### config.mk
export PLATFORM = ihp-sg13g2
export DESIGN_NAME = main_fsm_decoder
export DESIGN_NICKNAME = d
export VERILOG_FILES = /design/src/rtl/main_fsm_decoder.sv
export SDC_FILE = /design/constraint.sdc
export NUM_CORES = 1
export LEC_CHECK = 0
export ABC_CLOCK_PERIOD_IN_PS = 1600
export BUFFER_PORTS_ARGS = -buffer_cell sg13g2_buf_2
export CORE_AREA = 18 18 81 84
export CTS_BUF_LIST = sg13g2_buf_4
export DETAILED_ROUTE_END_ITERATION = 10
export DIE_AREA = 0 0 99 102
export PLACE_DENSITY = 0.53
export SLEW_MARGIN = 25
export SYNTH_ARGS = -nofsm -noshare
export SYNTH_HDL_FRONTEND = slang
export SYNTH_SLANG_ARGS = --single-unit
### constraint.sdc
create_clock -name clk -period 1.6 [get_ports clk]
set_input_delay 0.16 -clock clk [delete_from_list [all_inputs] [get_ports clk]]
set_output_delay 0.16 -clock clk [all_outputs]
set_load 0.01 [all_outputs]
### src/rtl/main_fsm_decoder.sv
// rtl/main_fsm_decoder.sv - multicycle control FSM with instruction decode
// Optional memory-wait timeout enabled by defining MEM_TIMEOUT_EN.
module main_fsm_decoder #(
    parameter int TIMEOUT_CYCLES = 16,
    parameter int STATE_W        = 4
) (
    input  logic               clk,
    input  logic               reset,
    input  logic [1:0]         Op,
    input  logic [5:0]         Funct,
    input  logic               mem_ready,
    output logic               PCWrite,
    output logic               IRWrite,
    output logic               MemWR,
    output logic               RegWR,
    output logic               Branch,
    output logic               AdrSrc,
    output logic               ALUSrcA,
    output logic               ALUOp,
    output logic [1:0]         ALUSrcB,
    output logic [1:0]         ResultSrc,
    output logic [1:0]         InmSrc,
    output logic [1:0]         RegSrc,
    output logic               fault,
    output logic [STATE_W-1:0] state
);

    typedef enum logic [3:0] {
        S_FETCH  = 4'd0,
        S_DECODE = 4'd1,
        S_MEMADR = 4'd2,
        S_MEMRD  = 4'd3,
        S_MEMWB  = 4'd4,
        S_MEMWR  = 4'd5,
        S_EXECR  = 4'd6,
        S_EXECI  = 4'd7,
        S_ALUWB  = 4'd8,
        S_BRANCH = 4'd9,
        S_FAULT  = 4'd10
    } state_t;

    state_t state_q, state_d;

    logic bit_i, bit_l;
    logic unused_funct;

    assign bit_i        = Funct[5];
    assign bit_l        = Funct[0];
    assign unused_funct = ^Funct[4:1];

    always_ff @(posedge clk or posedge reset) begin
        if (reset) begin
            state_q <= S_FETCH;
        end else begin
            state_q <= state_d;
        end
    end

`ifdef MEM_TIMEOUT_EN
    logic [7:0] wait_cnt_q, wait_cnt_d;
    logic       in_wait;
    logic       timeout;

    assign in_wait = (state_q == S_FETCH) || (state_q == S_MEMRD) || (state_q == S_MEMWR);
    // A ready on the last allowed cycle still completes, so only a stalled final cycle faults.
    assign timeout = in_wait && !mem_ready && (wait_cnt_q == 8'(TIMEOUT_CYCLES - 1));

    always_ff @(posedge clk or posedge reset) begin
        if (reset) begin
            wait_cnt_q <= 8'd0;
        end else begin
            wait_cnt_q <= wait_cnt_d;
        end
    end

    always_comb begin
        wait_cnt_d = wait_cnt_q;
        if (state_d != state_q) begin
            wait_cnt_d = 8'd0;
        end else if (in_wait && !mem_ready) begin
            wait_cnt_d = wait_cnt_q + 8'd1;
        end
    end
`endif

    always_comb begin
        state_d = state_q;
        case (state_q)
            S_FETCH:  if (mem_ready) state_d = S_DECODE;
            S_DECODE: begin
                case (Op)
                    2'd0:    state_d = bit_i ? S_EXECI : S_EXECR;
                    2'd1:    state_d = S_MEMADR;
                    2'd2:    state_d = S_BRANCH;
                    default: state_d = S_FAULT;
                endcase
            end
            S_MEMADR: state_d = bit_l ? S_MEMRD : S_MEMWR;
            S_MEMRD:  if (mem_ready) state_d = S_MEMWB;
            S_MEMWR:  if (mem_ready) state_d = S_FETCH;
            S_MEMWB,
            S_ALUWB,
            S_BRANCH: state_d = S_FETCH;
            S_EXECR,
            S_EXECI:  state_d = S_ALUWB;
            S_FAULT:  state_d = S_FAULT;
            default:  state_d = S_FAULT;
        endcase
`ifdef MEM_TIMEOUT_EN
        if (timeout) begin
            state_d = S_FAULT;
        end
`endif
    end

    always_comb begin
        PCWrite   = 1'b0;
        IRWrite   = 1'b0;
        MemWR     = 1'b0;
        RegWR     = 1'b0;
        Branch    = 1'b0;
        AdrSrc    = 1'b0;
        ALUSrcA   = 1'b0;
        ALUOp     = 1'b0;
        ALUSrcB   = 2'd0;
        ResultSrc = 2'd0;
        fault     = 1'b0;
        case (state_q)
            S_FETCH: begin
                ALUSrcA   = 1'b1;
                ALUSrcB   = 2'd2;
                ResultSrc = 2'd2;
                // Fetch completes in the ready cycle; reset suppresses the write strobe.
                PCWrite   = mem_ready && !reset;
                IRWrite   = mem_ready && !reset;
            end
            S_DECODE: begin
                ALUSrcA   = 1'b1;
                ALUSrcB   = 2'd2;
                ResultSrc = 2'd2;
            end
            S_MEMADR: ALUSrcB = 2'd1;
            S_MEMRD:  AdrSrc  = 1'b1;
            S_MEMWB: begin
                ResultSrc = 2'd1;
                RegWR     = 1'b1;
            end
            S_MEMWR: begin
                AdrSrc = 1'b1;
                MemWR  = 1'b1;
            end
            S_EXECR:  ALUOp = 1'b1;
            S_EXECI: begin
                ALUSrcB = 2'd1;
                ALUOp   = 1'b1;
            end
            S_ALUWB:  RegWR = 1'b1;
            S_BRANCH: begin
                ALUSrcB   = 2'd1;
                ResultSrc = 2'd2;
                Branch    = 1'b1;
            end
            S_FAULT:  fault = 1'b1;
            default:  fault = 1'b1;
        endcase
    end

    always_comb begin
        InmSrc = 2'd0;
        RegSrc = 2'd0;
        case (Op)
            2'd1: begin
                InmSrc = 2'd1;
                RegSrc = bit_l ? 2'd0 : 2'd2;
            end
            2'd2: begin
                InmSrc = 2'd2;
                RegSrc = 2'd1;
            end
            default: begin
                InmSrc = 2'd0;
                RegSrc = 2'd0;
            end
        endcase
    end

    assign state = STATE_W'(state_q);

endmodule

==> impl_metrics.csv, run 1 <==
group,metric,value,unit
timing,maxSlewHeadroom,93.3,%
die,num_tap_cells,0,
status,run_status,"finished, final reports clean",
critical_path,cp_cell_sequence,"buf_1 -> inv_2 -> nor4_1 -> buf_2",
logic_synthesis,synth_nets,77,
global_route,grt_max_degree,9,
timing,post-route-period-util,74.1,%
global_route,overflow,0,
routing,via_per_inst,5.19,
clocking,clock-sinks,4,
routing,drtIter0Drc,26,
timing,finalHoldViolCount,0,
routing,wl_metal4,5,um
logic_synthesis,syn_inst,66,
worst_hold_path,min_from,"Op[1]",
timing,finalClockSkew,0.00101,ns
final_layout,final_cell_mix,"27 x buf_2, 7 x nor2_1, 7 x o21ai_1, 7 x buf_1, 6 x a21oi_1",
critical_path,critPathMaxStageDelay,0.27,ns
power_and_ir_drop,leakage,0.187,uW
final_layout,final_common_cell,"buf_2",
clocking,cts_tree,"done",
global_route,grt_use_metal3,4.16,%
die,core,4010,sq um
critical_path,start_kind,"flip-flop",
job,cap_viol_max_count,0,
logic_synthesis,syn_area_per_cell,12.3,sq um
timing,drv_fanout,0,
clocking,cts_hold_buffers,0,
critical_path,criticalPathCategory,"reg2out",
logic_synthesis,synth-seq-area-share,24.1,%
critical_path,critPathCapture,"ResultSrc[0]",
routing,first_pass_iters,4,
power_and_ir_drop,combPwrFrac,56.9,%
place,portBuffers,27,
critical_path,critPathBufInv,3,
logic_synthesis,synth_top_area_share,24.1,%
timing,drv_slew,0,
routing,drt-total-wl,2070,um
die,dieArea,10100,sq um
critical_path,r2r-end,"state[1]",
critical_path,arrival,1.03,ns
logic_synthesis,ys_top_cells_by_area,"dfrbpq_1 24%, o21ai_1 7.8%, a21oi_1 6.7%",
final_layout,final_nets,109,
clocking,clock_latency,0.15,ns
power_and_ir_drop,power.switching,276,uW
clocking,cts_setup_buffers,0,
routing,wl_per_cell,21.5,um
power_and_ir_drop,clock_power_share,13.2,%
critical_path,end_kind,"primary output",
logic_synthesis,ys_ff_latch,4,
clocking,post_cts_resized,0,
timing,min_period,1.19,ns
final_layout,largest_register_ffs,4,
global_route,grt_pass1_vias,520,
routing,route.detailed.drc,0,
clocking,path_clk_slew,0.03,ns
global_route,use_metal2,8.18,%
clocking,cts_buffers,3,
die,fp.dieH,102,um
critical_path,cp_max_fo,7,
clocking,htreeDepth,1,
global_route,grt.busiest_layer,"Metal2",
place,gp_congestion,0.458,
power_and_ir_drop,p_int,440,uW
final_layout,syn_to_final_growth,30.3,%
routing,wl_metal2,1190,um
place,hpwl,1770,um
routing,num_vias,498,
final_layout,register_area,196,sq um
critical_path,reg2reg_from,"state[0]",
critical_path,reg2reg_depth,6,
global_route,metal4_usage,0,%
routing,wl_metal3,871,um
timing,grt_setup_unrepaired,"no",
die,rows,17,
timing,max_freq,844,MHz
final_layout,multi_input_area,501,sq um
logic_synthesis,synth_top_area_cell,"dfrbpq_1",
timing,setup_violations,0,
critical_path,slowest_stage,"dfrbpq_1",
clocking,cts_root_buffer,"buf_4",
power_and_ir_drop,peakVddDrop,0.00555,V
timing,tightest_slew,0.168,ns
critical_path,rrSetupSlack,0.66,ns
worst_hold_path,hold_path.class,"in2reg",
final_layout,drive_gt1_share,40.6,%
clocking,cts_max_path_buffers,2,
die,io-pin-count,32,
timing,fin_tns_setup,0,ns
routing,drtAntennaViolNets,0,
critical_path,cp_top_family,"buffers and inverters",
final_layout,nFillCells,297,
power_and_ir_drop,p_seq_share,29.8,%
critical_path,cp.required,1.44,ns
power_and_ir_drop,swShare,38.5,%
critical_path,path_depth,4,
logic_synthesis,netlist_area,815,sq um
die,start_util,20.3,%
power_and_ir_drop,power_density,675,nW/um^2
final_layout,antenna_cells,0,
global_route,grt_util_all_layers,2.98,%
global_route,grt_pass1_wl,3280,um
logic_synthesis,synth.distinct_cells,26,
die,die_x,99,um
final_layout,utilization,26.5,%
logic_synthesis,ys_warn_count,1,
critical_path,setup.worst_path.start,"state[2]",
global_route,antenna_found_initial,0,
[cells in the mapped netlist]
master / n
nor2_1: 7
a221oi_1: 1
nand3_1: 2
nor2b_2: 2
dfrbpq_1: 4
nor3_1: 3
nor4_1: 1
a22oi_1: 1
nor2_2: 3
buf_8: 2
nand2_1: 1
nor2b_1: 3
nand2b_2: 1
xnor2_1: 1
buf_1: 3
buf_2: 1
buf_4: 1
nand2b_1: 3
nor3_2: 1
xor2_1: 1
inv_1: 2
a21oi_1: 6
o21ai_1: 7
inv_2: 2
and3_1: 2
and2_1: 5
[worst reg2reg max path, delay by kind of cell, from the launching register on]
family	cells	stage delay [ns]
buf+inv	2	0.29
compound gates	3	0.19
flops	1	0.23
simple gates	1	0.11
[power by group through the flow]
| stage | registers (uW) | clock network [uW] | logic [uW] |
|---|---|---|---|
| 6_report | 214 | 94.7 | 408 |
| 5_1_grt | 220 | 102 | 466 |
| 4_1_cts | 215 | 96.2 | 420 |
| 3_5_place_dp | 216 | 0 | 418 |
| 3_3_place_gp | 215 | 0 | 417 |
| 2_1_floorplan | 225 | 0 | 287 |
[cell families after synthesis]
family                 share of synthesized area (%)
buffers and inverters                           14.5
AND/OR/NAND/NOR                                 40.3
flip-flops                                      24.1
AO/OA/AOI/OAI                                   17.6
XOR/XNOR                                        3.56
[cell type report]
type,count,share of cell area (%)
Sequential cell,4,18.5
Multi-Input combinational cell,51,47.2
Inverter,4,2.39
Timing Repair Buffer,34,27.9
Clock buffer,3,4.10
[how the worst min path moves through the flow]
stage / slack, ns / endpoint / cells after the start
detailed placement: 0.33 / state[3] / 2
CTS: 0.23 / state[3] / 3
floorplan: 0.27 / state[3] / 2
global placement: 0.33 / state[3] / 2
finish: 0.22 / state[3] / 3
global route: 0.24 / state[3] / 3
[stage by stage]
step / cell area [sq um] / cells / total power, uW / setup WS, ns / hold WS [ns]
after global placement: 1020 / 93 / 632 / 0.588 / 0.326
after detailed placement: 1020 / 93 / 634 / 0.574 / 0.326
after floorplan: 815 / 66 / 512 / 0.701 / 0.273
final: 1060 / 96 / 716 / 0.415 / 0.225
after global routing: 1060 / 96 / 788 / 0.269 / 0.238
after CTS: 1060 / 96 / 731 / 0.399 / 0.225
[per-layer routing]
metal | vias up | share of wire [%]
Metal2 | 214 | 58
Metal3 | 2 | 42
Metal4 | 0 | 0.24
Metal1 | 282 | -
Metal5 | - | 0
(Power assumes the default switching activity.)
==> run 2, diff against run 1 <==
--- a/config.mk
+++ b/config.mk
@@ -5,13 +5,14 @@
 export SDC_FILE = /design/constraint.sdc
 export NUM_CORES = 1
 export LEC_CHECK = 0
-export ABC_CLOCK_PERIOD_IN_PS = 1600
+export ABC_AREA = 1
+export ABC_CLOCK_PERIOD_IN_PS = 1060
 export BUFFER_PORTS_ARGS = -buffer_cell sg13g2_buf_2
 export CORE_AREA = 18 18 81 84
 export CTS_BUF_LIST = sg13g2_buf_4
 export DETAILED_ROUTE_END_ITERATION = 10
 export DIE_AREA = 0 0 99 102
-export PLACE_DENSITY = 0.53
+export PLACE_DENSITY = 0.5
 export SLEW_MARGIN = 25
 export SYNTH_ARGS = -nofsm -noshare
 export SYNTH_HDL_FRONTEND = slang
==> constraint.sdc (replaced) <==
create_clock -name clk -period 1.06 [get_ports clk]
set_input_delay 0.106 -clock clk [delete_from_list [all_inputs] [get_ports clk]]
set_output_delay 0.106 -clock clk [all_outputs]
set_load 0.01 [all_outputs]
==> impl_metrics.csv, run 2 <==
group,metric,value,unit
clocking,clock-sinks,4,
routing,num_vias,464,
power_and_ir_drop,p_int,307,uW
critical_path,criticalPathCategory,"reg2out",
final_layout,register_area,198,sq um
logic_synthesis,synth.distinct_cells,13,
timing,grt_setup_unrepaired,"yes",
clocking,clock_latency,0.15,ns
timing,max_freq,1010,MHz
global_route,grt_pass1_wl,3100,um
routing,first_pass_iters,2,
final_layout,multi_input_area,394,sq um
global_route,antenna_found_initial,0,
die,fp.dieH,102,um
die,start_util,16.9,%
timing,fin_tns_setup,0,ns
die,dieArea,10100,sq um
logic_synthesis,syn_area_per_cell,10.3,sq um
die,num_tap_cells,0,
place,portBuffers,27,
power_and_ir_drop,clock_power_share,38.6,%
routing,drt-total-wl,1950,um
worst_hold_path,holdPathStages,3,
logic_synthesis,netlist_top_cells_count,"14 x inv_1, 12 x nand2_1, 7 x nor2_1",
logic_synthesis,syn_inst,66,
routing,wl_per_cell,20.7,um
global_route,grt_pass1_vias,518,
status,run_status,"finished, final reports clean",
logic_synthesis,synth_top_area_share,29.0,%
routing,drtIter0Drc,8,
final_layout,syn_to_final_growth,42.4,%
critical_path,setup.worst_path.start,"state[3]",
clocking,cts_tree,"done",
worst_hold_path,min_to,"state[1]",
die,rows,17,
job,cap_viol_max_count,0,
final_layout,nFillCells,306,
final_layout,final_nets,107,
routing,via_per_inst,4.94,
critical_path,cp_cell_sequence,"nor2_2 -> inv_1 -> nor3_1 -> nand2b_1 -> buf_2",
critical_path,arrival,0.88,ns
power_and_ir_drop,p_seq_share,54.4,%
clocking,htreeDepth,1,
logic_synthesis,synth-seq-area-share,29.0,%
timing,tightest_slew,0.138,ns
power_and_ir_drop,peakVddDrop,0.00197,V
critical_path,critPathMaxStageDelay,0.21,ns
die,die_x,99,um
logic_synthesis,netlist_area,677,sq um
final_layout,largest_register_ffs,4,
critical_path,r2r-end,"state[2]",
critical_path,reg2reg_depth,6,
critical_path,end_kind,"primary output",
power_and_ir_drop,leakage,0.192,uW
final_layout,fin_area,963,sq um
final_layout,utilization,24.0,%
global_route,overflow,0,
clocking,cts_buffers,3,
worst_hold_path,min_from,"Funct[0]",
final_layout,final_common_cell,"buf_2",
timing,maxSlewHeadroom,94.5,%
global_route,grt_max_degree,9,
final_layout,drive_gt1_share,40.4,%
critical_path,start_kind,"flip-flop",
place,hpwl,1720,um
final_layout,final_cell_mix,"27 x buf_2, 14 x inv_1, 12 x nand2_1",
critical_path,rrSetupSlack,0.20,ns
power_and_ir_drop,p_total,356,uW
logic_synthesis,synth_ff_type,"dfrbpq_1",
logic_synthesis,ys_ff_latch,4,
logic_synthesis,ys_top_cells_by_area,"dfrbpq_1 29%, nand2_1 13%, inv_1 11%",
logic_synthesis,ys_warn_count,1,
power_and_ir_drop,power_density,370,nW/um^2
die,core,4010,sq um
timing,post-route-period-util,93.0,%
clocking,post_cts_resized,0,
worst_hold_path,hold_path.class,"in2reg",
timing,setup_violations,0,
critical_path,slowest_stage,"dfrbpq_1",
clocking,path_clk_slew,0.03,ns
final_layout,layout.cells.non_filler,94,
die,io-pin-count,32,
clocking,cts_setup_buffers,0,
timing,min_period,0.986,ns
place,gp_congestion,0.527,
critical_path,cp_max_fo,6,
critical_path,reg2reg_from,"state[3]",
power_and_ir_drop,power.switching,48.9,uW
power_and_ir_drop,combPwrFrac,7.0,%
timing,finalHoldViolCount,0,
timing,drv_fanout,0,
place,dpl_cell_area,907,sq um
global_route,grt_util_all_layers,2.84,%
final_layout,antenna_cells,0,
logic_synthesis,synth_top_area_cell,"dfrbpq_1",
critical_path,cp.required,0.95,ns
clocking,cts_hold_buffers,0,
place,dp.cells,91,
logic_synthesis,synth_nets,77,
clocking,cts_root_buffer,"buf_4",
routing,drtAntennaViolNets,0,
power_and_ir_drop,swShare,13.7,%
clocking,cts_max_path_buffers,2,
routing,route.detailed.drc,0,
logic_synthesis,yosysMostFrequentCell,"inv_1",
timing,drv_slew,0,
timing,finalClockSkew,0.0000940,ns
run 2: cells by family after synthesis:
kind of cell,share of synthesized area [%]
compound gates,12.1
buf+inv,14.5
flops,29.0
simple gates,44.5
run 2: final cells by class:
| cell class | count | share of cell area, % |
|---|---|---|
| multi-input combinational | 45 | 40.9 |
| timing repair buffer | 28 | 26.2 |
| sequential | 4 | 20.5 |
| inverter | 14 | 7.91 |
| clock buffer | 3 | 4.52 |
run 2: worst max-delay path: cells and delay by family, from the launching register on:
family / cells / cell delay, ns
and+or+nand+nor: 3 / 0.36
DFF: 1 / 0.21
buffers and inverters: 2 / 0.15
run 2: worst max path at each step:
stage                       to  slack [ns]  cells after the start
floorplan             state[1]        0.25                      6
global placement      state[1]        0.18                      6
detailed placement    state[1]        0.17                      6
CTS                 ALUSrcB[0]        0.03                      4
global route        ALUSrcB[0]       -0.04                      5
finish              ALUSrcB[0]        0.07                      5
run 2: power groups by stage:
stage / sequential [uW] / clock (uW) / combinational [uW]
after floorplan: 195 / 0 / 9.80
after global placement: 195 / 0 / 24.9
after detailed placement: 195 / 0 / 25.0
after CTS: 193 / 141 / 25.1
after global routing: 194 / 153 / 28.1
final: 194 / 138 / 24.9
run 2: through the flow:
| stage | hold slack (ns) | worst slack (ns) |
|---|---|---|
| after global placement | 0.340 | 0.185 |
| after global routing | 0.216 | -0.0386 |
| after CTS | 0.187 | 0.0339 |
| after floorplan | 0.235 | 0.253 |
| final | 0.195 | 0.0741 |
| after detailed placement | 0.339 | 0.170 |
run 2: routing by layer:
metal | track usage [%] | routed length [um] | up-vias
Metal1 | - | - | 261
Metal2 | 6.82 | 1030 | 203
Metal3 | 4.72 | 925 | 0
Metal4 | 0 | 0 | 0
Metal5 | 0 | 0 | -
==> run 3, diff against run 2 <==
--- a/config.mk
+++ b/config.mk
@@ -13,6 +13,7 @@
 export DETAILED_ROUTE_END_ITERATION = 10
 export DIE_AREA = 0 0 99 102
 export PLACE_DENSITY = 0.5
+export RECOVER_POWER = 25
 export SLEW_MARGIN = 25
 export SYNTH_ARGS = -nofsm -noshare
 export SYNTH_HDL_FRONTEND = slang
==> constraint.sdc (replaced) <==
create_clock -name clk -period 1.06 [get_ports clk]
set_input_delay 0.106 -clock clk [delete_from_list [all_inputs] [get_ports clk]]
set_output_delay 0.106 -clock clk [all_outputs]
set_load 0.05 [all_outputs]
==> impl_metrics.csv, run 3 (same netlist as run 2, synthesis figures left out) <==
group,metric,value,unit
die,rows,17,
final_layout,syn_to_final_growth,57.6,%
timing,finalClockSkew,0.000362,ns
critical_path,cp_max_fo,4,
power_and_ir_drop,combPwrFrac,9.3,%
global_route,grt_pass1_wl,3270,um
routing,wl_metal4,0,um
place,dpl_cell_area,938,sq um
power_and_ir_drop,power_density,346,nW/um^2
die,die_x,99,um
timing,post-route-period-util,92.9,%
job,cap_viol_max_count,0,
routing,drtIter0Drc,15,
routing,highest_layer,"Metal3",
timing,setup_violations,0,
clocking,clock-sinks,4,
routing,drtAntennaViolNets,0,
critical_path,end_kind,"primary output",
routing,wl_metal3,1010,um
critical_path,start_kind,"flip-flop",
die,core,4010,sq um
place,hpwl,1690,um
status,run_status,"finished, final reports clean",
power_and_ir_drop,leakage,0.187,uW
timing,drv_slew,0,
clocking,htreeDepth,1,
final_layout,largest_register_ffs,4,
clocking,cts_tree,"done",
critical_path,slowest_stage,"dfrbpq_2",
final_layout,drive_gt1_share,42.2,%
critical_path,cp_cell_sequence,"nor2_2 -> buf_1 -> nand2_2 -> nor3_2 -> buf_2",
routing,route.detailed.drc,0,
final_layout,antenna_cells,0,
global_route,antenna_found_initial,0,
die,start_util,16.9,%
final_layout,final_nets,115,
place,dp.cells,90,
routing,via_per_inst,4.89,
power_and_ir_drop,clock_power_share,38.0,%
critical_path,criticalPathCategory,"reg2out",
place,pre_cts_ws,0.154,ns
routing,num_vias,499,
die,fp.dieH,102,um
timing,max_freq,1020,MHz
die,num_tap_cells,0,
clocking,clock_latency,0.15,ns
final_layout,final_common_cell,"buf_2",
routing,wl_per_cell,19.9,um
power_and_ir_drop,p_int,307,uW
global_route,grt_util_all_layers,2.98,%
timing,fin_ws,0.0750,ns
power_and_ir_drop,swShare,16.8,%
timing,maxSlewHeadroom,91.2,%
clocking,path_clk_slew,0.03,ns
global_route,grt_pass1_vias,528,
routing,drt-total-wl,2030,um
power_and_ir_drop,p_seq_share,52.7,%
power_and_ir_drop,peakVddDrop,0.00293,V
place,portBuffers,27,
final_layout,final_cell_mix,"21 x buf_2, 12 x inv_1, 12 x buf_1",
global_route,grt_max_degree,9,
die,dieArea,10100,sq um
critical_path,critPathMaxStageDelay,0.21,ns
final_layout,layout.cells.non_filler,102,
clocking,cts_max_path_buffers,2,
routing,first_pass_iters,4,
power_and_ir_drop,power.switching,62.0,uW
timing,fin_tns_setup,0,ns
timing,tightest_slew,0.220,ns
final_layout,fin_area,1070,sq um
critical_path,cp.required,0.95,ns
timing,finalHoldViolCount,0,
place,gp_congestion,0.499,
timing,min_period,0.985,ns
timing,drv_fanout,0,
worst_hold_path,hold_path.class,"in2reg",
die,io-pin-count,32,
clocking,cts_buffers,3,
clocking,cts_root_buffer,"buf_4",
routing,wl_metal2,1030,um
timing,grt_setup_unrepaired,"yes",
critical_path,arrival,0.88,ns
global_route,overflow,0,
## run 3: cell types whose count changed in the layout (fill, tap and decap cells not counted), sizes merged
cell / before / now
buf: 31 / 39
## run 3: power by group through the flow
stage	Combinational (uW)	Sequential (uW)	Clock [uW]
2_1_floorplan	20.3	196	0
3_3_place_gp	35.6	196	0
3_5_place_dp	35.8	196	0
4_1_cts	35.8	194	144
5_1_grt	37.5	194	157
6_report	34.3	194	140
## run 3: cell type report
type                    instances  area (sq um)
fillers                       300          2940
flip-flops and latches          4           203
clock buffers                   3          43.5
inverters                      14          83.5
multi-input cells              45           406
repair buffers                 36           330
## run 3: per-stage QoR
step	total power, uW	hold slack (ns)	util, %
global placement	231	0.336	23.4
detailed placement	232	0.335	23.4
finish	369	0.177	26.6
floorplan	216	0.237	-
global route	389	0.193	26.6
CTS	374	0.177	25.2
## run 3: critical path: cells and delay by family, from the launching register on
| family | cells | cell delay (ns) |
|---|---|---|
| AND/OR/NAND/NOR | 3 | 0.26 |
| buffers and inverters | 2 | 0.26 |
| flip-flops | 1 | 0.21 |
## run 3: repair_timing
action / in CTS / in global routing
pin swaps: 1 / 2
endpoints found under the hold margin: 0 / 0
setup endpoints to repair: 1 / 5
hold buffers: 0 / 0
setup buffers: 4 / 5
gates resized for setup: 0 / 4
## run 3: metal layers
layer | up-vias | GRT usage, %
Metal1 | 275 | -
Metal2 | 224 | 7.19
Metal3 | 0 | 4.94
Metal4 | 0 | 0
Metal5 | - | 0
## run 3: path summary, 6_finish.rpt
kind / startpoint / to / slack, ns / cells after the start
max: state[2] / IRWrite / 0.08 / 5
min: Funct[0] / state[1] / 0.18 / 3
max reg2reg: state[2] / state[2] / 0.14 / 7
min reg2reg: state[2] / state[2] / 0.34 / 2
max in group asynchronous: reset / state[2] / 0.80 / 2
min in group asynchronous: reset / state[1] / 0.23 / 2
